$ cat src/rtl/float_gp02_pkg.sv
// Shared constants and types for the GP02 8-bit float multiplier (format 1|4|3, bias 7).
package float_gp02_pkg;

    localparam int unsigned NB_MANT = 3;
    localparam int unsigned NB_EXP  = 4;
    localparam int unsigned BIAS    = 7;
    localparam int unsigned NB_PROD = 2 * (NB_MANT + 1);

    typedef enum logic [1:0] {
        IDLE,
        MULT,
        NORM,
        DONE
    } state_t;

endpackage

$ cat src/rtl/multiplicador_mantisa_if.sv
// Operand and result handshake bundle of the mantissa multiplier stage.
interface multiplicador_mantisa_if #(
    parameter int unsigned NB_MANT = float_gp02_pkg::NB_MANT,
    parameter int unsigned NB_EXP  = float_gp02_pkg::NB_EXP
);

    logic                      i_valid;
    logic                      o_ready;
    logic                      i_signo_1;
    logic                      i_signo_2;
    logic [NB_MANT-1:0]        i_mantisa_1;
    logic [NB_MANT-1:0]        i_mantisa_2;
    logic [NB_EXP-1:0]         i_exponente;
    logic                      o_valid;
    logic                      i_ready;
    logic [NB_EXP+NB_MANT:0]   o_resultado;
    logic                      o_overflow;

    // Block-side view: operands and downstream ready come in, results go out.
    modport slave (
        input  i_valid,
        input  i_signo_1,
        input  i_signo_2,
        input  i_mantisa_1,
        input  i_mantisa_2,
        input  i_exponente,
        input  i_ready,
        output o_ready,
        output o_valid,
        output o_resultado,
        output o_overflow
    );

    modport master (
        output i_valid,
        output i_signo_1,
        output i_signo_2,
        output i_mantisa_1,
        output i_mantisa_2,
        output i_exponente,
        output i_ready,
        input  o_ready,
        input  o_valid,
        input  o_resultado,
        input  o_overflow
    );

endinterface

$ cat src/rtl/multiplicador_mantisa_normalizador.sv
// Combinational normalization: picks mantissa from the product, bumps exponent, saturates.
module multiplicador_mantisa_normalizador #(
    parameter int unsigned NB_MANT = 3,
    parameter int unsigned NB_EXP  = 4
) (
    input  logic [2*(NB_MANT+1)-1:0] i_producto,
    input  logic [NB_EXP-1:0]        i_exponente,
    output logic [NB_MANT-1:0]       o_mantisa,
    output logic [NB_EXP-1:0]        o_exponente,
    output logic                     o_overflow
);

    localparam int unsigned NB_PROD = 2 * (NB_MANT + 1);
    localparam int unsigned MSB     = NB_PROD - 1;

    logic               w_incremento;
    logic [NB_EXP:0]    w_exp_ext;
    logic [NB_MANT-1:0] w_mant_sel;
    logic               w_unused;

    // Product of two values in [1,2) lies in [1,4): MSB set means it is >= 2.
    assign w_incremento = i_producto[MSB];
    assign w_exp_ext    = {1'b0, i_exponente} + (NB_EXP+1)'(w_incremento);
    assign w_mant_sel   = w_incremento ? i_producto[MSB-1 -: NB_MANT]
                                       : i_producto[MSB-2 -: NB_MANT];

    // Bits below the kept mantissa are truncated.
    assign w_unused = ^i_producto[MSB-NB_MANT-2:0];

    always_comb begin
        o_overflow  = w_exp_ext[NB_EXP];
        o_exponente = w_exp_ext[NB_EXP-1:0];
        o_mantisa   = w_mant_sel;
        if (w_exp_ext[NB_EXP]) begin
            o_exponente = '1;
            o_mantisa   = '1;
        end
    end

endmodule

$ cat src/rtl/multiplicador_mantisa.sv
// Sequential shift-add mantissa multiplier with normalization and valid/ready handshakes.
module multiplicador_mantisa
    import float_gp02_pkg::*;
#(
    parameter int unsigned NB_MANT = float_gp02_pkg::NB_MANT,
    parameter int unsigned NB_EXP  = float_gp02_pkg::NB_EXP
) (
    input  logic                    i_clock,
    input  logic                    i_reset,
    multiplicador_mantisa_if.slave  if_bus
);

    localparam int unsigned NB_OPER = NB_MANT + 1;
    localparam int unsigned NB_ACC  = 2 * NB_OPER;
    localparam int unsigned NB_CNTR = (NB_OPER > 1) ? $clog2(NB_OPER) : 1;
    localparam int unsigned NB_OUT  = 1 + NB_EXP + NB_MANT;

    localparam logic [NB_CNTR-1:0] CNT_LAST = NB_CNTR'(NB_MANT);

    state_t               r_state;
    state_t               w_state_next;

    logic [NB_ACC-1:0]    r_multiplicando;
    logic [NB_OPER-1:0]   r_multiplicador;
    logic [NB_ACC-1:0]    r_acc;
    logic [NB_CNTR-1:0]   r_cnt;
    logic                 r_signo;
    logic [NB_EXP-1:0]    r_exp;
    logic [NB_OUT-1:0]    r_resultado;
    logic                 r_overflow;

    logic                 w_accept;
    logic [NB_MANT-1:0]   w_norm_mant;
    logic [NB_EXP-1:0]    w_norm_exp;
    logic                 w_norm_ovf;

    assign w_accept = (r_state == IDLE) && if_bus.i_valid;

    //------------------------------------------------------------------
    // FSM
    //------------------------------------------------------------------
    always_ff @(posedge i_clock or posedge i_reset) begin
        if (i_reset) begin
            r_state <= IDLE;
        end else begin
            r_state <= w_state_next;
        end
    end

    always_comb begin
        w_state_next = r_state;
        case (r_state)
            IDLE: begin
                if (if_bus.i_valid) begin
                    w_state_next = MULT;
                end
            end
            MULT: begin
                if (r_cnt == CNT_LAST) begin
                    w_state_next = NORM;
                end
            end
            NORM: begin
                w_state_next = DONE;
            end
            DONE: begin
                if (if_bus.i_ready) begin
                    w_state_next = IDLE;
                end
            end
            default: begin
                w_state_next = IDLE;
            end
        endcase
    end

    //------------------------------------------------------------------
    // Shift-add datapath
    //------------------------------------------------------------------
    always_ff @(posedge i_clock or posedge i_reset) begin
        if (i_reset) begin
            r_multiplicando <= '0;
            r_multiplicador <= '0;
            r_acc           <= '0;
            r_cnt           <= '0;
        end else if (w_accept) begin
            r_multiplicando <= {{(NB_ACC-NB_OPER){1'b0}}, 1'b1, if_bus.i_mantisa_1};
            r_multiplicador <= {1'b1, if_bus.i_mantisa_2};
            r_acc           <= '0;
            r_cnt           <= '0;
        end else if (r_state == MULT) begin
            if (r_multiplicador[0]) begin
                r_acc <= r_acc + r_multiplicando;
            end
            r_multiplicando <= r_multiplicando << 1;
            r_multiplicador <= r_multiplicador >> 1;
            r_cnt           <= r_cnt + NB_CNTR'(1);
        end
    end

    always_ff @(posedge i_clock or posedge i_reset) begin
        if (i_reset) begin
            r_signo <= 1'b0;
            r_exp   <= '0;
        end else if (w_accept) begin
            r_signo <= if_bus.i_signo_1 ^ if_bus.i_signo_2;
            r_exp   <= if_bus.i_exponente;
        end
    end

    //------------------------------------------------------------------
    // Normalization and result register
    //------------------------------------------------------------------
    multiplicador_mantisa_normalizador #(
        .NB_MANT (NB_MANT),
        .NB_EXP  (NB_EXP)
    ) u_normalizador (
        .i_producto  (r_acc),
        .i_exponente (r_exp),
        .o_mantisa   (w_norm_mant),
        .o_exponente (w_norm_exp),
        .o_overflow  (w_norm_ovf)
    );

    // Result is written only in NORM and otherwise keeps the last value.
    always_ff @(posedge i_clock or posedge i_reset) begin
        if (i_reset) begin
            r_resultado <= '0;
            r_overflow  <= 1'b0;
        end else if (r_state == NORM) begin
            r_resultado <= {r_signo, w_norm_exp, w_norm_mant};
            r_overflow  <= w_norm_ovf;
        end
    end

    assign if_bus.o_ready     = (r_state == IDLE);
    assign if_bus.o_valid     = (r_state == DONE);
    assign if_bus.o_resultado = r_resultado;
    assign if_bus.o_overflow  = r_overflow;

endmodule

$ cat src/flat_wrapper.sv
// flat-port wrapper written by rule: the top's interface ports become plain ports
module multiplicador_mantisa_flat import float_gp02_pkg::*;
#(
    parameter int unsigned NB_MANT = float_gp02_pkg::NB_MANT,
    parameter int unsigned NB_EXP  = float_gp02_pkg::NB_EXP
)
  (i_clock, i_reset, if_bus_i_valid, if_bus_i_signo_1, if_bus_i_signo_2, if_bus_i_mantisa_1, if_bus_i_mantisa_2, if_bus_i_exponente, if_bus_i_ready, if_bus_o_ready, if_bus_o_valid, if_bus_o_resultado, if_bus_o_overflow);
  multiplicador_mantisa_if #(.NB_MANT(NB_MANT), .NB_EXP(NB_EXP)) if_bus_i ();
  input  logic i_clock;
  input  logic i_reset;
  input wire logic [$bits(if_bus_i.i_valid)-1:0] if_bus_i_valid;
  input wire logic [$bits(if_bus_i.i_signo_1)-1:0] if_bus_i_signo_1;
  input wire logic [$bits(if_bus_i.i_signo_2)-1:0] if_bus_i_signo_2;
  input wire logic [$bits(if_bus_i.i_mantisa_1)-1:0] if_bus_i_mantisa_1;
  input wire logic [$bits(if_bus_i.i_mantisa_2)-1:0] if_bus_i_mantisa_2;
  input wire logic [$bits(if_bus_i.i_exponente)-1:0] if_bus_i_exponente;
  input wire logic [$bits(if_bus_i.i_ready)-1:0] if_bus_i_ready;
  output wire logic [$bits(if_bus_i.o_ready)-1:0] if_bus_o_ready;
  output wire logic [$bits(if_bus_i.o_valid)-1:0] if_bus_o_valid;
  output wire logic [$bits(if_bus_i.o_resultado)-1:0] if_bus_o_resultado;
  output wire logic [$bits(if_bus_i.o_overflow)-1:0] if_bus_o_overflow;
  assign if_bus_i.i_valid = if_bus_i_valid;
  assign if_bus_i.i_signo_1 = if_bus_i_signo_1;
  assign if_bus_i.i_signo_2 = if_bus_i_signo_2;
  assign if_bus_i.i_mantisa_1 = if_bus_i_mantisa_1;
  assign if_bus_i.i_mantisa_2 = if_bus_i_mantisa_2;
  assign if_bus_i.i_exponente = if_bus_i_exponente;
  assign if_bus_i.i_ready = if_bus_i_ready;
  assign if_bus_o_ready = if_bus_i.o_ready;
  assign if_bus_o_valid = if_bus_i.o_valid;
  assign if_bus_o_resultado = if_bus_i.o_resultado;
  assign if_bus_o_overflow = if_bus_i.o_overflow;
  multiplicador_mantisa #(.NB_MANT(NB_MANT), .NB_EXP(NB_EXP)) u_core (.i_clock(i_clock), .i_reset(i_reset), .if_bus(if_bus_i));
endmodule
$ cat config.mk
export PLATFORM = ihp-sg13g2
export DESIGN_NAME = multiplicador_mantisa_flat
export DESIGN_NICKNAME = d
export VERILOG_FILES = /design/src/rtl/float_gp02_pkg.sv /design/src/rtl/multiplicador_mantisa_if.sv /design/src/rtl/multiplicador_mantisa_normalizador.sv /design/src/rtl/multiplicador_mantisa.sv /design/src/flat_wrapper.sv
export SDC_FILE = /design/constraint.sdc
export NUM_CORES = 1
export LEC_CHECK = 0
export BUFFER_PORTS_ARGS = -buffer_cell sg13g2_buf_4
export CELL_PAD_IN_SITES_DETAIL_PLACEMENT = 1
export CELL_PAD_IN_SITES_GLOBAL_PLACEMENT = 1
export CORE_MARGIN = 22
export CORE_UTILIZATION = 45
export DETAILED_ROUTE_END_ITERATION = 10
export GPL_TIMING_DRIVEN = 0
export MAX_ROUTING_LAYER = Metal4
export PLACE_DENSITY = 0.88
export SLEW_MARGIN = 25
export SYNTH_ARGS = -nofsm -noshare
export SYNTH_HDL_FRONTEND = slang
export SYNTH_SLANG_ARGS = --single-unit
$ cat constraint.sdc
create_clock -name i_clock -period 1.5 [get_ports i_clock]
set_input_delay 0.3 -clock i_clock [delete_from_list [all_inputs] [get_ports i_clock]]
set_output_delay 0.3 -clock i_clock [all_outputs]
set_load 0.1 [all_outputs]
After elaboration in Yosys (flattened, before gate mapping)
Cells that the tools add are included.
- eq/ne operators: 7
- add/subtract/negate cells: 3
- muxes and demuxes: 16
- reduce and logical (&&, ||, !) cells: 6
- bitwise logic cells: 1
- operators by type and width (operator ; count):
    8-bit 2-to-1 mux ; 5
    4-bit 2-to-1 mux ; 3
    2-bit 2-to-1 mux ; 5
    8-bit adder ; 1
    2-bit one-hot mux with 4 select lines ; 1
    2-bit equality test (second input constant) ; 3
    3-bit 2-to-1 mux ; 2
    4-bit by 1-bit adder with 5-bit output ; 1
    2-bit inequality test (second input constant) ; 2
    2-bit nonzero test ; 2
    3-bit AND reduction ; 1
    2-bit by 1-bit adder with 2-bit output (second input constant) ; 1
    2-bit by 1-bit equality test with 1-bit output (second input constant) ; 1
    2-bit zero test ; 1
    2-bit by 1-bit inequality test with 1-bit output (second input constant) ; 1
    2-bit AND reduction ; 1
    1-bit logical AND ; 1
    1-bit bitwise XOR ; 1
- register bits: 38
- word-level logic and storage cells: 42
- input port bits: 16

Longest topological paths before layout
Gate-level depths: netlist of the first run.
- depth in word-level cells: 4
- gate-level depth with buffers: 8
- depth with buffers taken out: 7

By module
A second synthesis of the first run with hierarchy kept.
- cells, all modules: 231
- area total of the unflattened synthesis: 3782.7 µm²
- by module, submodules not included (module ; instances ; area an instance (µm²) ; cells an instance):
    multiplicador_mantisa ; 1 ; 3570.4 ; 208
    multiplicador_mantisa_normalizador ; 1 ; 212.3 ; 23

Worst setup path after synthesis of the first run
No wires, ideal clock.
- kind: reg-to-reg
- from: register u_core.r_state[0]
- to: register u_core.r_exp[0]
- slack: -152 ps
- data required time: 1382 ps
- cell stages (with the launch flop): 5
- clock period less this slack: 1652 ps
- data arrival time: 1534 ps
- path buffers: 1
- cell sequence: dfrbpq_1 nor2_1 nand2_1 buf_1 mux2_1
- cells in the longest elaborated chain, start to end: 2
- RTL lines (element ; line ; RTL):
    start, declared ; multiplicador_mantisa.sv:20 ; state_t r_state;
    start signal, assigned ; multiplicador_mantisa.sv:46 ; r_state <= w_state_next;
    2-bit zero test ; - ;
    named net if_bus_o_ready ; flat_wrapper.sv:18 ; output wire logic [$bits(if_bus_i.o_ready)-1:0] if_bus_o_ready;
    1-bit logical AND ; multiplicador_mantisa.sv:37 ; assign w_accept = (r_state == IDLE) && if_bus.i_valid;
    end signal, assigned ; multiplicador_mantisa.sv:107 ; r_exp <= if_bus.i_exponente;
    end, declared ; multiplicador_mantisa.sv:28 ; logic [NB_EXP-1:0] r_exp;
The timed path passes the listed nets, and every way through them passes these cells.
A chain may end at the register's enable or synchronous reset.

Final worst setup path of the first run
- from: register u_core.r_multiplicando[0]
- to: register u_core.r_acc[5]
- cells in the longest elaborated chain, start to end: 4
- RTL lines (element ; line ; RTL):
    start, declared ; multiplicador_mantisa.sv:23 ; logic [NB_ACC-1:0] r_multiplicando;
    start signal, assigned ; multiplicador_mantisa.sv:87 ; r_multiplicando <= {{(NB_ACC-NB_OPER){1'b0}}, 1'b1, if_bus.i_mantisa_1};
    start signal, assigned ; multiplicador_mantisa.sv:95 ; r_multiplicando <= r_multiplicando << 1;
    8-bit adder ; multiplicador_mantisa.sv:93 ; r_acc <= r_acc + r_multiplicando;
    8-bit 2-to-1 mux ; multiplicador_mantisa.sv:92 ; if (r_multiplicador[0]) begin
    8-bit 2-to-1 mux ; multiplicador_mantisa.sv:91 ; end else if (r_state == MULT) begin
    8-bit 2-to-1 mux ; multiplicador_mantisa.sv:86 ; end else if (w_accept) begin
    end signal, assigned ; multiplicador_mantisa.sv:93 ;
    end, declared ; multiplicador_mantisa.sv:25 ; logic [NB_ACC-1:0] r_acc;
Every way passes these cells. The select of a mux whose other input is x is not followed.

==> impl.org, run 1 <==
** Outcome
- The run finished with clean final reports.

** Floorplan
- Measured along the x axis, the die boundary spans ~130 um.
- The region available for standard cell placement spans 7600 sq um.
- For this configuration, the core starts out at a cell density of 45.5%.
- In this run the vertical extent of the chip is about 130 um.
- Floorplan row count :: 23
- Die Area :: between 15000 and 20000 sq um
- Pin placement for this block handled 27 I/O pins.
- The flow inserted 0 tap cells.

** Cells and area
- P&R area growth vs syn :: 19.1%
- Footprint of the multi-input gates :: between 1000 and 1500 sq um
- Nets@finish :: approximately 280
- Proportion of layout cells with a drive suffix above 1 :: approximately 17%
- Share of the core filled with cells in the final layout :: a little over half
- The count of cells in the finished layout, fillers not included, comes to about 270.
- The number of antenna diodes in the final layout is 0.
- Reg area :: 1860 sq um
- Counting the fill cells in the layout gives approximately 510.

** Timing
- Final clock period utilization by the worst path :: 98.4%
- Actual slew at the worst max-slew pin :: ~290 ps
- Peak Freq :: roughly 680 MHz
- Max-slew violations :: 0
- The tightest hold path in the finished design has a slack of 247 ps.
- Setup violations remaining at the end of the flow were counted as 0.
- The number of max-fanout violations in the final report came to 0.
- For the final database, setup skew stands at around 5.4 ps.
- Relative max-transition margin :: about nine tenths
- The number of hold violations in the final report is 0.
- Time the final worst path needs with I/O delays and setup :: ~1500 ps

** Synth
- Most area-consuming cells after synthesis :: dfrbpq_1 54%, o21ai_1 6.6%, nand2_1 6.1%, a22oi_1 4.1%, a21oi_1 3.2%
- Most used standard cell by instance count after synthesis :: dfrbpq_1
- Of the post-synthesis cell area, the dominant cell type holds between 50% and 60%.
- Cell type contributing the most total cell area after synthesis :: dfrbpq_1
- After synthesis, the mean cell area works out to roughly 16 sq um.
- The number of nets handed over by synthesis was roughly 230.
- The synthesized design contains 38 register bits.
- In this run, distinct cell masters in the synthesized netlist total 25.
- The most used flip-flop cell after synthesis is dfrbpq_1.
- Number of instances in the synthesized netlist :: 210
- The mapped netlist covers around 3500 sq um.
- Sequential cells were found to cover between 50% and 60% of the synthesized design area.
- Ys Warns :: 1
- Most instantiated cells after synthesis :: 38 x dfrbpq_1, 29 x nand2_1, 25 x o21ai_1

** Critical path
- Launching element type of the critical path :: flip-flop
- Along the worst path, the maximum fanout reaches 6.
- STA puts the critical path data arrival time at approximately 1600 ps.
- WP data required :: ~1600 ps
- The worst setup path is captured at a flip-flop.
- Classification of the worst setup path :: flip-flop to flip-flop

** Drt
- Detailed routing inserted a total of roughly 1600 vias.
- After detailed routing, the average wire length per cell comes to roughly 26 um.
- Total detailed-routing wirelength :: just under 7000 um
- Dividing the detail-routed via count by the number of cells gives slightly above 6.
- Detailed-route DRC error count :: 0
- Number of DRC markers after the initial detailed-route iteration :: 89
- The detail route stage leaves a number of antenna-violating nets equal to 0.
- Number of detailed-route iterations in the first pass :: 4

** Clocking
- CTS buffer count :: 9
- Maximum level of the CTS H-tree :: 3
- Clk buf depth :: 2
- Clock latency on the worst-skew pair :: roughly 230 ps
- TritonCTS Sinks :: 38
- Clk slew on worst S/H paths :: approximately 40 ps
- TritonCTS built the clock tree.
- Count of hold-fix buffers inserted at cts :: 0
- Clock tree synthesis selected as its root buffer the cell buf_4.

** Placed design
- Quantity of I/O buffers inserted on ports :: 26
- The congestion estimate from routability-driven global placement came to 0.607.
- Including well taps, the total number of placed cells is around 250.
- Placed wire-length estimate :: 5060 um

** GRT
- The number of global-route vias before repair is between 1500 and 2000.
- GRT Resource Usage Total :: 7.70%
- The first global-routing pass estimated between 10000 and 15000 um of wire.
- Maximum number of pins on one net before global-route repair :: 9
- The initial antenna violation count was 0.
- Residual overflow from global routing :: 0

** Pwr
- Share of power burned in the clock network :: between 10% and 20%
- In this run switching power makes up 35.3% of total power.
- The internal portion of the total power is between 2 and 3 mW.
- Summed over all cells, the static leakage comes to 218 nW.
- The analysis attributes to net switching a power of 1.50 mW.
- Power per standard cell area :: ~1000 nW/um^2
- Comb power frac :: roughly 37%
- Across the VDD grid, the largest voltage drop is between 5 and 6 mV.
- Sequential cells burn between 50% and 60% of the power.

** Flow run
- Max-cap violations in this run came to 0.

** Min path
- Tightest Hold Check Type :: input port to flip-flop
==> power groups by stage <==
stage	Clock (mW)	Combinational (mW)	Sequential [mW]
final	0.450	1.58	2.20
after global routing	0.492	1.70	2.24
after CTS	0.462	1.58	2.20
after detailed placement	0	1.56	2.22
after global placement	0	1.48	2.20
after floorplan	0	0.763	2.54
==> flip-flops by register name (all words and copies together) (netlist names) <==
| name | count |
|---|---|
| u_core.r_signo | 1 |
| u_core.if_bus.o_overflow | 1 |
| u_core.if_bus.o_resultado | 8 |
| u_core.r_cnt | 2 |
| u_core.r_acc | 8 |
| u_core.r_exp | 4 |
| u_core.r_state | 2 |
| u_core.r_multiplicador | 4 |
| u_core.r_multiplicando | 8 |
==> stage by stage <==
stage          setup slack [ps]  power (mW)  TNS [ps]  instance area [sq um]
3_5_place_dp              -77.9        3.78      -224                   3950
3_3_place_gp               8.73        3.68         0                   3840
5_1_grt                   -75.1        4.43      -141                   4120
6_report                   23.9        4.23         0                   4120
2_1_floorplan               217        3.30         0                   3460
4_1_cts                    9.84        4.24         0                   4090
==> cell families after synthesis <==
| group | after synthesis | share of synthesized area, % |
|---|---|---|
| AND/OR/NAND/NOR | 73 | 17.5 |
| multiplexers | 5 | 2.63 |
| AO/OA/AOI/OAI | 60 | 17.7 |
| flip-flops | 38 | 53.9 |
| XOR/XNOR | 9 | 3.78 |
| buffers and inverters | 25 | 4.52 |
==> cells in the final DEF (no fill, tap or decap) <==
cell      count
nor2b_1       1
or2_1         1
nand3_1       9
a21oi_1      12
nor2_1       10
and2_1        5
a21oi_2       1
inv_1        20
buf_1        21
a22oi_1      13
a221oi_1      3
a21o_1        6
nand2b_1      6
nor2_2        2
xnor2_1       7
nand2_1      29
nor3_1        5
o21ai_1      25
dfrbpq_1     37
and3_1        1
mux2_1        5
xor2_1        2
buf_4        36
buf_2         3
dfrbpq_2      1
or2_2         2
nand3b_1      2
==> critical path, cell delays in order, from the launching register on <==
cell,delay (ps)
dfrbpq_1,240
nand3_1,130
a221oi_1,210
a221oi_1,210
buf_1,110
a21oi_1,100
xnor2_1,120
a21o_1,130
a21o_1,100
==> routing by layer <==
metal | GRT usage, % | part of all wire [%] | vias to the layer above | routed length (um)
Metal4 | 0.135 | 1.8 | 0 | 121
Metal5 | - | 0 | - | 0
Metal2 | 14.5 | 58 | 734 | 3960
Metal1 | - | - | 866 | -
Metal3 | 8.28 | 40 | 28 | 2710
==> area by class of cell <==
cell class / count / share of cell area [%]
repair buffers: 44 / 12.5
plain buffers: 7 / 1.41
clock buffers: 9 / 3.17
clock inverters: 2 / 0.264
flip-flops and latches: 38 / 45.3
inverters: 18 / 2.38
multi-input cells: 147 / 35.0
==> what timing repair did <==
action                                  CTS  global route
gates resized for setup                   1             2
pin swaps                                 0             2
setup buffers                             0             3
cloned                                    0             0
endpoints found under the setup margin    5             7
==> final timing paths <==
check                           slack (ps)                   endpoint                 startpoint  cells past startpoint
worst max-delay path                    20            u_core.r_acc[5]  u_core.r_multiplicando[0]                      8
worst min-delay path                   250  u_core.r_multiplicando[0]      if_bus_i_mantisa_1[0]                      3
worst max register to register          20            u_core.r_acc[5]  u_core.r_multiplicando[0]                      8
worst min register to register         290             u_core.r_signo             u_core.r_signo                      2
max in group asynchronous              660  u_core.r_multiplicando[6]                    i_reset                      5
min in group asynchronous              530            u_core.r_exp[2]                    i_reset                      4
(Power assumes the default switching activity.)
==> inputs of run 2 (changes only) <==
- CORE_ASPECT_RATIO: default -> 1.2
==> run 2 against run 1 <==
- count of clock-buffer cells in the layout stayed put
- sequential power is essentially flat
- critical endpoint is now u_core.r_acc[7]
- power is 0.65% lower
==> impl.org, run 2 (same netlist as run 1, synthesis figures left out) <==
** Outcome
- The run finished with clean final reports.

** Drt
- Total number of vias :: between 1500 and 2000
- The detail route stage leaves a number of antenna-violating nets equal to 0.
- Number of DRC markers after the initial detailed-route iteration :: 99
- Dividing the detail-routed wire length by the instance count gives about 24 um.
- The first TritonRoute pass finished after 4 iterations.
- For this run, design rule violations remaining after detail routing come to 0.
- Summed over all layers, the routed wires come to between 6000 and 7000 um.
- Via count normalized by instance count :: around 6.1

** Pwr
- Share of power burned in the clock network :: around a tenth
- Power per standard cell area :: just over 1000 nW/um^2
- Sequential cells account for a little over half of the total power.
- Cell internal pwr :: between 2 and 3 mW
- Comb power frac :: 37.1%
- Sw Ratio :: between 30% and 40%
- Switching component of the power :: 1.47 mW
- VDD sags by at most just over 8 mV.
- Total leakage power :: between 200 and 250 nW

** Placed design
- Buffers placed on the I/O ports in this run total 26.
- Prior to clock tree synthesis, the placed netlist has a worst setup slack of -99.2 ps.
- Placed wire-length estimate :: roughly 5000 um
- Once placement finished, the instance area stood at ~4000 sq um.
- RePlAce Congestion :: 0.595
- Inst Count DP :: 250

** GRT
- For this run, the total global-route usage over all layers was measured as under 10%.
- For this run the aggregate overflow at the end of global routing stands at 0.
- The initial antenna violation count is 0.
- Via count of the first global-routing pass :: between 1500 and 2000
- Entering global routing, the biggest net connects 9 pins.
- Wire length of the first global-routing pass :: 10500 um

** Timing
- The worst pin sits at a relative slew slack of just under 90%.
- Max-fanout violation count :: 0
- Adding up every negative setup slack in the final design gives 0 ps.
- Hold slack :: between 200 and 250 ps
- Peak Freq :: roughly 730 MHz
- Worst setup margin :: approximately 130 ps
- Max-slew violations :: 0
- Worst setup skew after layout :: 5.49 ps
- The smallest clock period supported by the final layout is computed as between 1000 and 1500 ps.
- Setup violations, final :: 0
- The number of hold violations in the final report was 0.
- Actual slew at the worst max-slew pin :: 286 ps
- Final clock period utilization by the worst path :: 91.0%

** Critical path
- Classification of the worst setup path :: flip-flop to flip-flop
- Largest fanout on the critical path :: 8
- WP data required :: ~1600 ps
- Nature of the critical path endpoint :: flip-flop
- For the worst setup path, the data arrival time is 1470 ps.
- STA classifies the critical path startpoint as a flip-flop.

** Clocking
- Maximum level of the CTS H-tree :: 3
- After clock tree synthesis, the clock-pin slew on the worst setup and hold paths is around 40 ps.
- The clock passes through at most 2 buffers.
- Clock tree synthesis inserted a total of 9 buffers.
- The clock drives 38 sinks.
- For the worst-skew pair, the clock arrives at the later sink with an insertion delay of 220 ps.
- The tree is rooted in a buf_4.
- TritonCTS built the clock tree.

** Floorplan
- Pin placement for this block handled 27 I/O pins.
- The design received a total of 0 well taps at floorplan.
- The floorplan step set the die width to between 100 and 150 um.
- Height of the die :: ~140 um
- The floorplan has 25 rows.
- Initial standard-cell utilization of the core :: between 40% and 50%
- Core Region :: ~7500 sq um
- Die Area :: 17400 sq um

** Cells and area
- The layout has between 500 and 600 filler cells.
- Nets@finish :: 280
- Final Cell Area :: ~4100 sq um
- Proportion of layout cells with a drive suffix above 1 :: 17.0%
- Highest-count cells in the layout ignoring fill and taps :: 36 x buf_4, 36 x dfrbpq_1, 29 x nand2_1
- The number of antenna diodes in the final layout is 0.
- P&R area growth vs syn :: 18.9%
- Layout Cells excl Fill :: ~260

** Flow run
- Across the run, the number of max-cap violations was 0.

** Min path
- The min-delay analysis places its worst path in the category input port to flip-flop.
[run 2: repair_timing]
action                                  4_1_cts  5_1_grt
gates resized for setup                       2        2
endpoints found under the setup margin        5        4
hold buffers                                  0        0
setup buffers                                 0        3
hold endpoints to repair                      0        0
pin swaps                                     0        2
[run 2: per-layer routing]
metal   global-route usage, %  vias up  part of all wire, %  wire length, um
Metal1                      -      857                    -                -
Metal2                   14.5      749                   57             3700
Metal3                   8.30       12                   41             2640
Metal4                 0.0548        0                  1.6              103
Metal5                      -        -                    0                0
[run 2: layout make-up]
type                       instances  area (sq um)  share of cell area (%)
timing repair buffer              43           504                    12.3
clock inverter                     2          10.9                   0.265
clock buffer                       9           131                    3.18
sequential                        38          1870                    45.4
inverter                          18          98.0                    2.38
multi-input combinational        147          1440                    35.1
buffer                             7          58.1                    1.41
[run 2: power by group through the flow]
stage	clock (mW)	sequential (mW)	combinational (mW)
2_1_floorplan	0	2.54	0.763
3_3_place_gp	0	2.20	1.47
3_5_place_dp	0	2.21	1.56
4_1_cts	0.470	2.20	1.57
5_1_grt	0.511	2.25	1.69
6_report	0.447	2.20	1.56
[run 2: through the flow]
stage	util, %	power (mW)
2_1_floorplan	-	3.30
3_5_place_dp	52.3	3.77
3_3_place_gp	51.0	3.67
6_report	54.6	4.20
5_1_grt	54.6	4.44
4_1_cts	54.2	4.24
[run 2: worst paths after layout]
path	slack (ps)	start	end	cells past startpoint
max in group asynchronous	720	i_reset	u_core.r_multiplicando[3]	4
hold reg to reg	290	u_core.r_signo	u_core.r_signo	2
setup / recovery	130	u_core.r_state[0]	u_core.r_acc[7]	9
hold / removal	230	if_bus_i_ready	u_core.r_state[0]	2
setup reg to reg	130	u_core.r_state[0]	u_core.r_acc[7]	9
min in group asynchronous	480	i_reset	u_core.r_state[0]	3
[run 2: critical path, cell delays in order (launching register included)]
cell,delay (ps)
dfrbpq_2,220
nor2b_1,110
buf_1,100
buf_2,140
and2_1,110
buf_4,90
buf_2,130
nor2_2,100
a221oi_1,180
o21ai_1,60
==> inputs of run 3 (changes only) <==
- PLACE_DENSITY: 0.88 -> default
- PLACE_DENSITY_LB_ADDON: default -> 0.2
==> run 3 against run 2 <==
- final area barely moved
- die area did not move
- combinational power barely moved
- first-iteration DRC count fell by 18%
- critical path depth fell by 2
- sequential power barely moved
- hold slack improved by 7.5 ps
- fmax fell by 4.0%
- non-clock buffer count did not move
- flip-flop and latch count did not move
- critical endpoint is now u_core.r_acc[6]
- largest cell class unchanged
==> impl.org, run 3 (same netlist as run 1, synthesis figures left out) <==
** Outcome
- The run finished with clean final reports.

** Placed design
- At the end of routability-driven placement, the weighted congestion stood at just over 0.6.
- Placed wire-length estimate :: approximately 5000 um
- Quantity of I/O buffers inserted on ports :: 26
- Inst Count DP :: 250
- Once placement finished, the instance area stood at 3940 sq um.

** Pwr
- Total leakage power :: between 200 and 250 nW
- Power per standard cell area :: approximately 1000 nW/um^2
- Peak supply drop :: between 8 and 9 mV

** Timing
- The worst path uses around 95% of the clock period.
- Worst setup skew after layout :: around 3.5 ps
- Setup violations, final :: 0
- Max-fanout violation count :: 0
- Measured against its own limit, the worst slew margin works out to 87.5%.
- Count of final hold-check violations :: 0
- Max-slew violations :: 0
- Final hold analysis gives a worst-case slack of approximately 240 ps.
- The worst path in the final design needs a cycle of ~1400 ps, including I/O delays and setup.
- Setup repair after global routing could not meet its margin everywhere.
- Timing would allow up to around 700 MHz.
- For the pin with the worst max-slew slack, the measured transition is about 310 ps.

** Critical path
- Cells traversed along the worst timing path :: nand3_1 -> a221oi_1 -> a221oi_1 -> o21ai_1 -> xnor2_1 -> a21o_1 -> a21o_1
- Largest delay contributor family on the critical path :: compound AO/OA/AOI/OAI gates
- Delay of the slowest cell on the worst path :: ~250 ps
- STA classifies the critical path startpoint as a flip-flop.
- STA classifies the critical path endpoint as a flip-flop.
- In this run the number of cells on the critical path is 7.
- Cell type of the slowest stage on the worst timing path :: dfrbpq_1
- WP data required :: between 1500 and 2000 ps
- STA puts the critical path data arrival time at 1530 ps.
- Largest fanout on the critical path :: 6
- Buffers plus inverters on the worst setup path :: 0
- Number of cells traversed by the worst register-to-register path :: 7
- The critical path is of the flip-flop to flip-flop type.

** Clocking
- CTS buffer count :: 9
- TritonCTS built the clock tree.
- Clock root cell :: buf_4
- The clock passes through at most 2 buffers.
- After clock tree synthesis, the clock-pin slew on the worst setup and hold paths is approximately 40 ps.
- TritonCTS Sinks :: 38
- Clock latency on the worst-skew pair :: ~220 ps
- Maximum level of the CTS H-tree :: 3

** GRT
- Via count of the first global-routing pass :: between 1500 and 2000
- The first global-routing pass estimated roughly 10000 um of wire.
- Number of antenna violations at the first check in global routing :: 0
- GRT Resource Usage Total :: between 7 and 8%
- Residual overflow from global routing :: 0
- Entering global routing, the biggest net connects 9 pins.

** Drt
- The routed design has approximately 6500 um of wire.
- For this block, the via count after detailed routing is 1616.
- Detailed-route DRC error count :: 0
- WL/cell :: approximately 24 um
- Number of routed nets with antenna violations :: 0
- The detailed router finished its first iteration with 81 violations.
- In the routed layout, each cell is associated on average with a via count of 6.12.
- The pre-antenna-repair detailed-routing pass consisted of 6 iterations.

** Cells and area
- From synthesis to final layout, the design area changed by 18.8%.
- Summing all non-filler instances in the final layout gives an area of about 4100 sq um.
- Highest-count cells in the layout ignoring fill and taps :: 37 x dfrbpq_1, 36 x buf_4, 29 x nand2_1
- N_diodes :: 0
- Fill cells in the final layout number approximately 520.
- Nets@finish :: 280
- The post-route netlist has 16.7% of its cells at a drive strength greater than 1.
- Layout Cells excl Fill :: 264
- Share of the core filled with cells in the final layout :: 54.6%
- Most common cell after layout, fill and taps aside :: dfrbpq_1

** Floorplan
- Num ports :: 27
- From left edge to right edge, the die measures 124 um.
- Once the floorplan was initialized, standard cells occupied between 40% and 50% of the core.
- Floorplan row count :: 25
- The die covers 17400 sq um.
- Core Region :: 7530 sq um
- Tapcells inserted :: 0
- The die is between 100 and 150 um tall.

** Flow run
- # Max-Cap Violations :: 0

** Min path
- The worst hold path was traced through 2 stages.
- The min-delay analysis places its worst path in the category input port to flip-flop.
run 3: cell types whose count changed in the layout (fill, tap and decap cells not counted):
cell	delta
dfrbpq_2	-1
dfrbpq_1	+1
run 3: per-layer routing:
metal,wire (um),track usage (%),vias up
Metal1,-,-,860
Metal2,3740,14.8,740
Metal3,2670,7.71,16
Metal4,56,0,0
Metal5,0,-,-
run 3: cell type report:
cell class / instances / area [sq um] / area share, %
Sequential cell: 38 / 1860 / 45.4
Multi-Input combinational cell: 147 / 1440 / 35.1
Timing Repair Buffer: 43 / 504 / 12.3
Clock buffer: 9 / 131 / 3.18
Inverter: 18 / 98.0 / 2.39
Buffer: 7 / 58.1 / 1.41
Clock inverter: 2 / 10.9 / 0.265
run 3: report_power, final:
group          switching, mW  internal [mW]  total, mW
Clock                  0.230          0.224      0.454
Sequential             0.234           1.96       2.19
Combinational           1.00          0.550       1.55
run 3: worst paths after layout:
check | from | endpoint | slack (ps)
setup / recovery | u_core.r_multiplicando[0] | u_core.r_acc[6] | 80
hold / removal | if_bus_i_ready | u_core.r_state[0] | 240
setup reg to reg | u_core.r_multiplicando[0] | u_core.r_acc[6] | 80
hold reg to reg | u_core.r_signo | u_core.r_signo | 290
max in group asynchronous | i_reset | u_core.r_acc[7] | 700
min in group asynchronous | i_reset | u_core.r_state[0] | 480
run 3: timing repair:
| action | 4_1_cts | 5_1_grt |
|---|---|---|
| pin swaps | 0 | 2 |
| resized for setup | 1 | 2 |
| setup buffers | 0 | 3 |
| hold buffers | 0 | 0 |
| hold endpoints to repair | 0 | 0 |
| endpoints found under the setup margin | 3 | 7 |
run 3: through the flow:
stage	worst slack [ps]	power, mW	TNS [ps]
2_1_floorplan	217	3.30	0
3_3_place_gp	-7.45	3.68	-90.1
3_5_place_dp	-41.8	3.76	-96.9
4_1_cts	5.08	4.22	0
5_1_grt	-58.9	4.42	-88.0
6_report	78.0	4.20	0
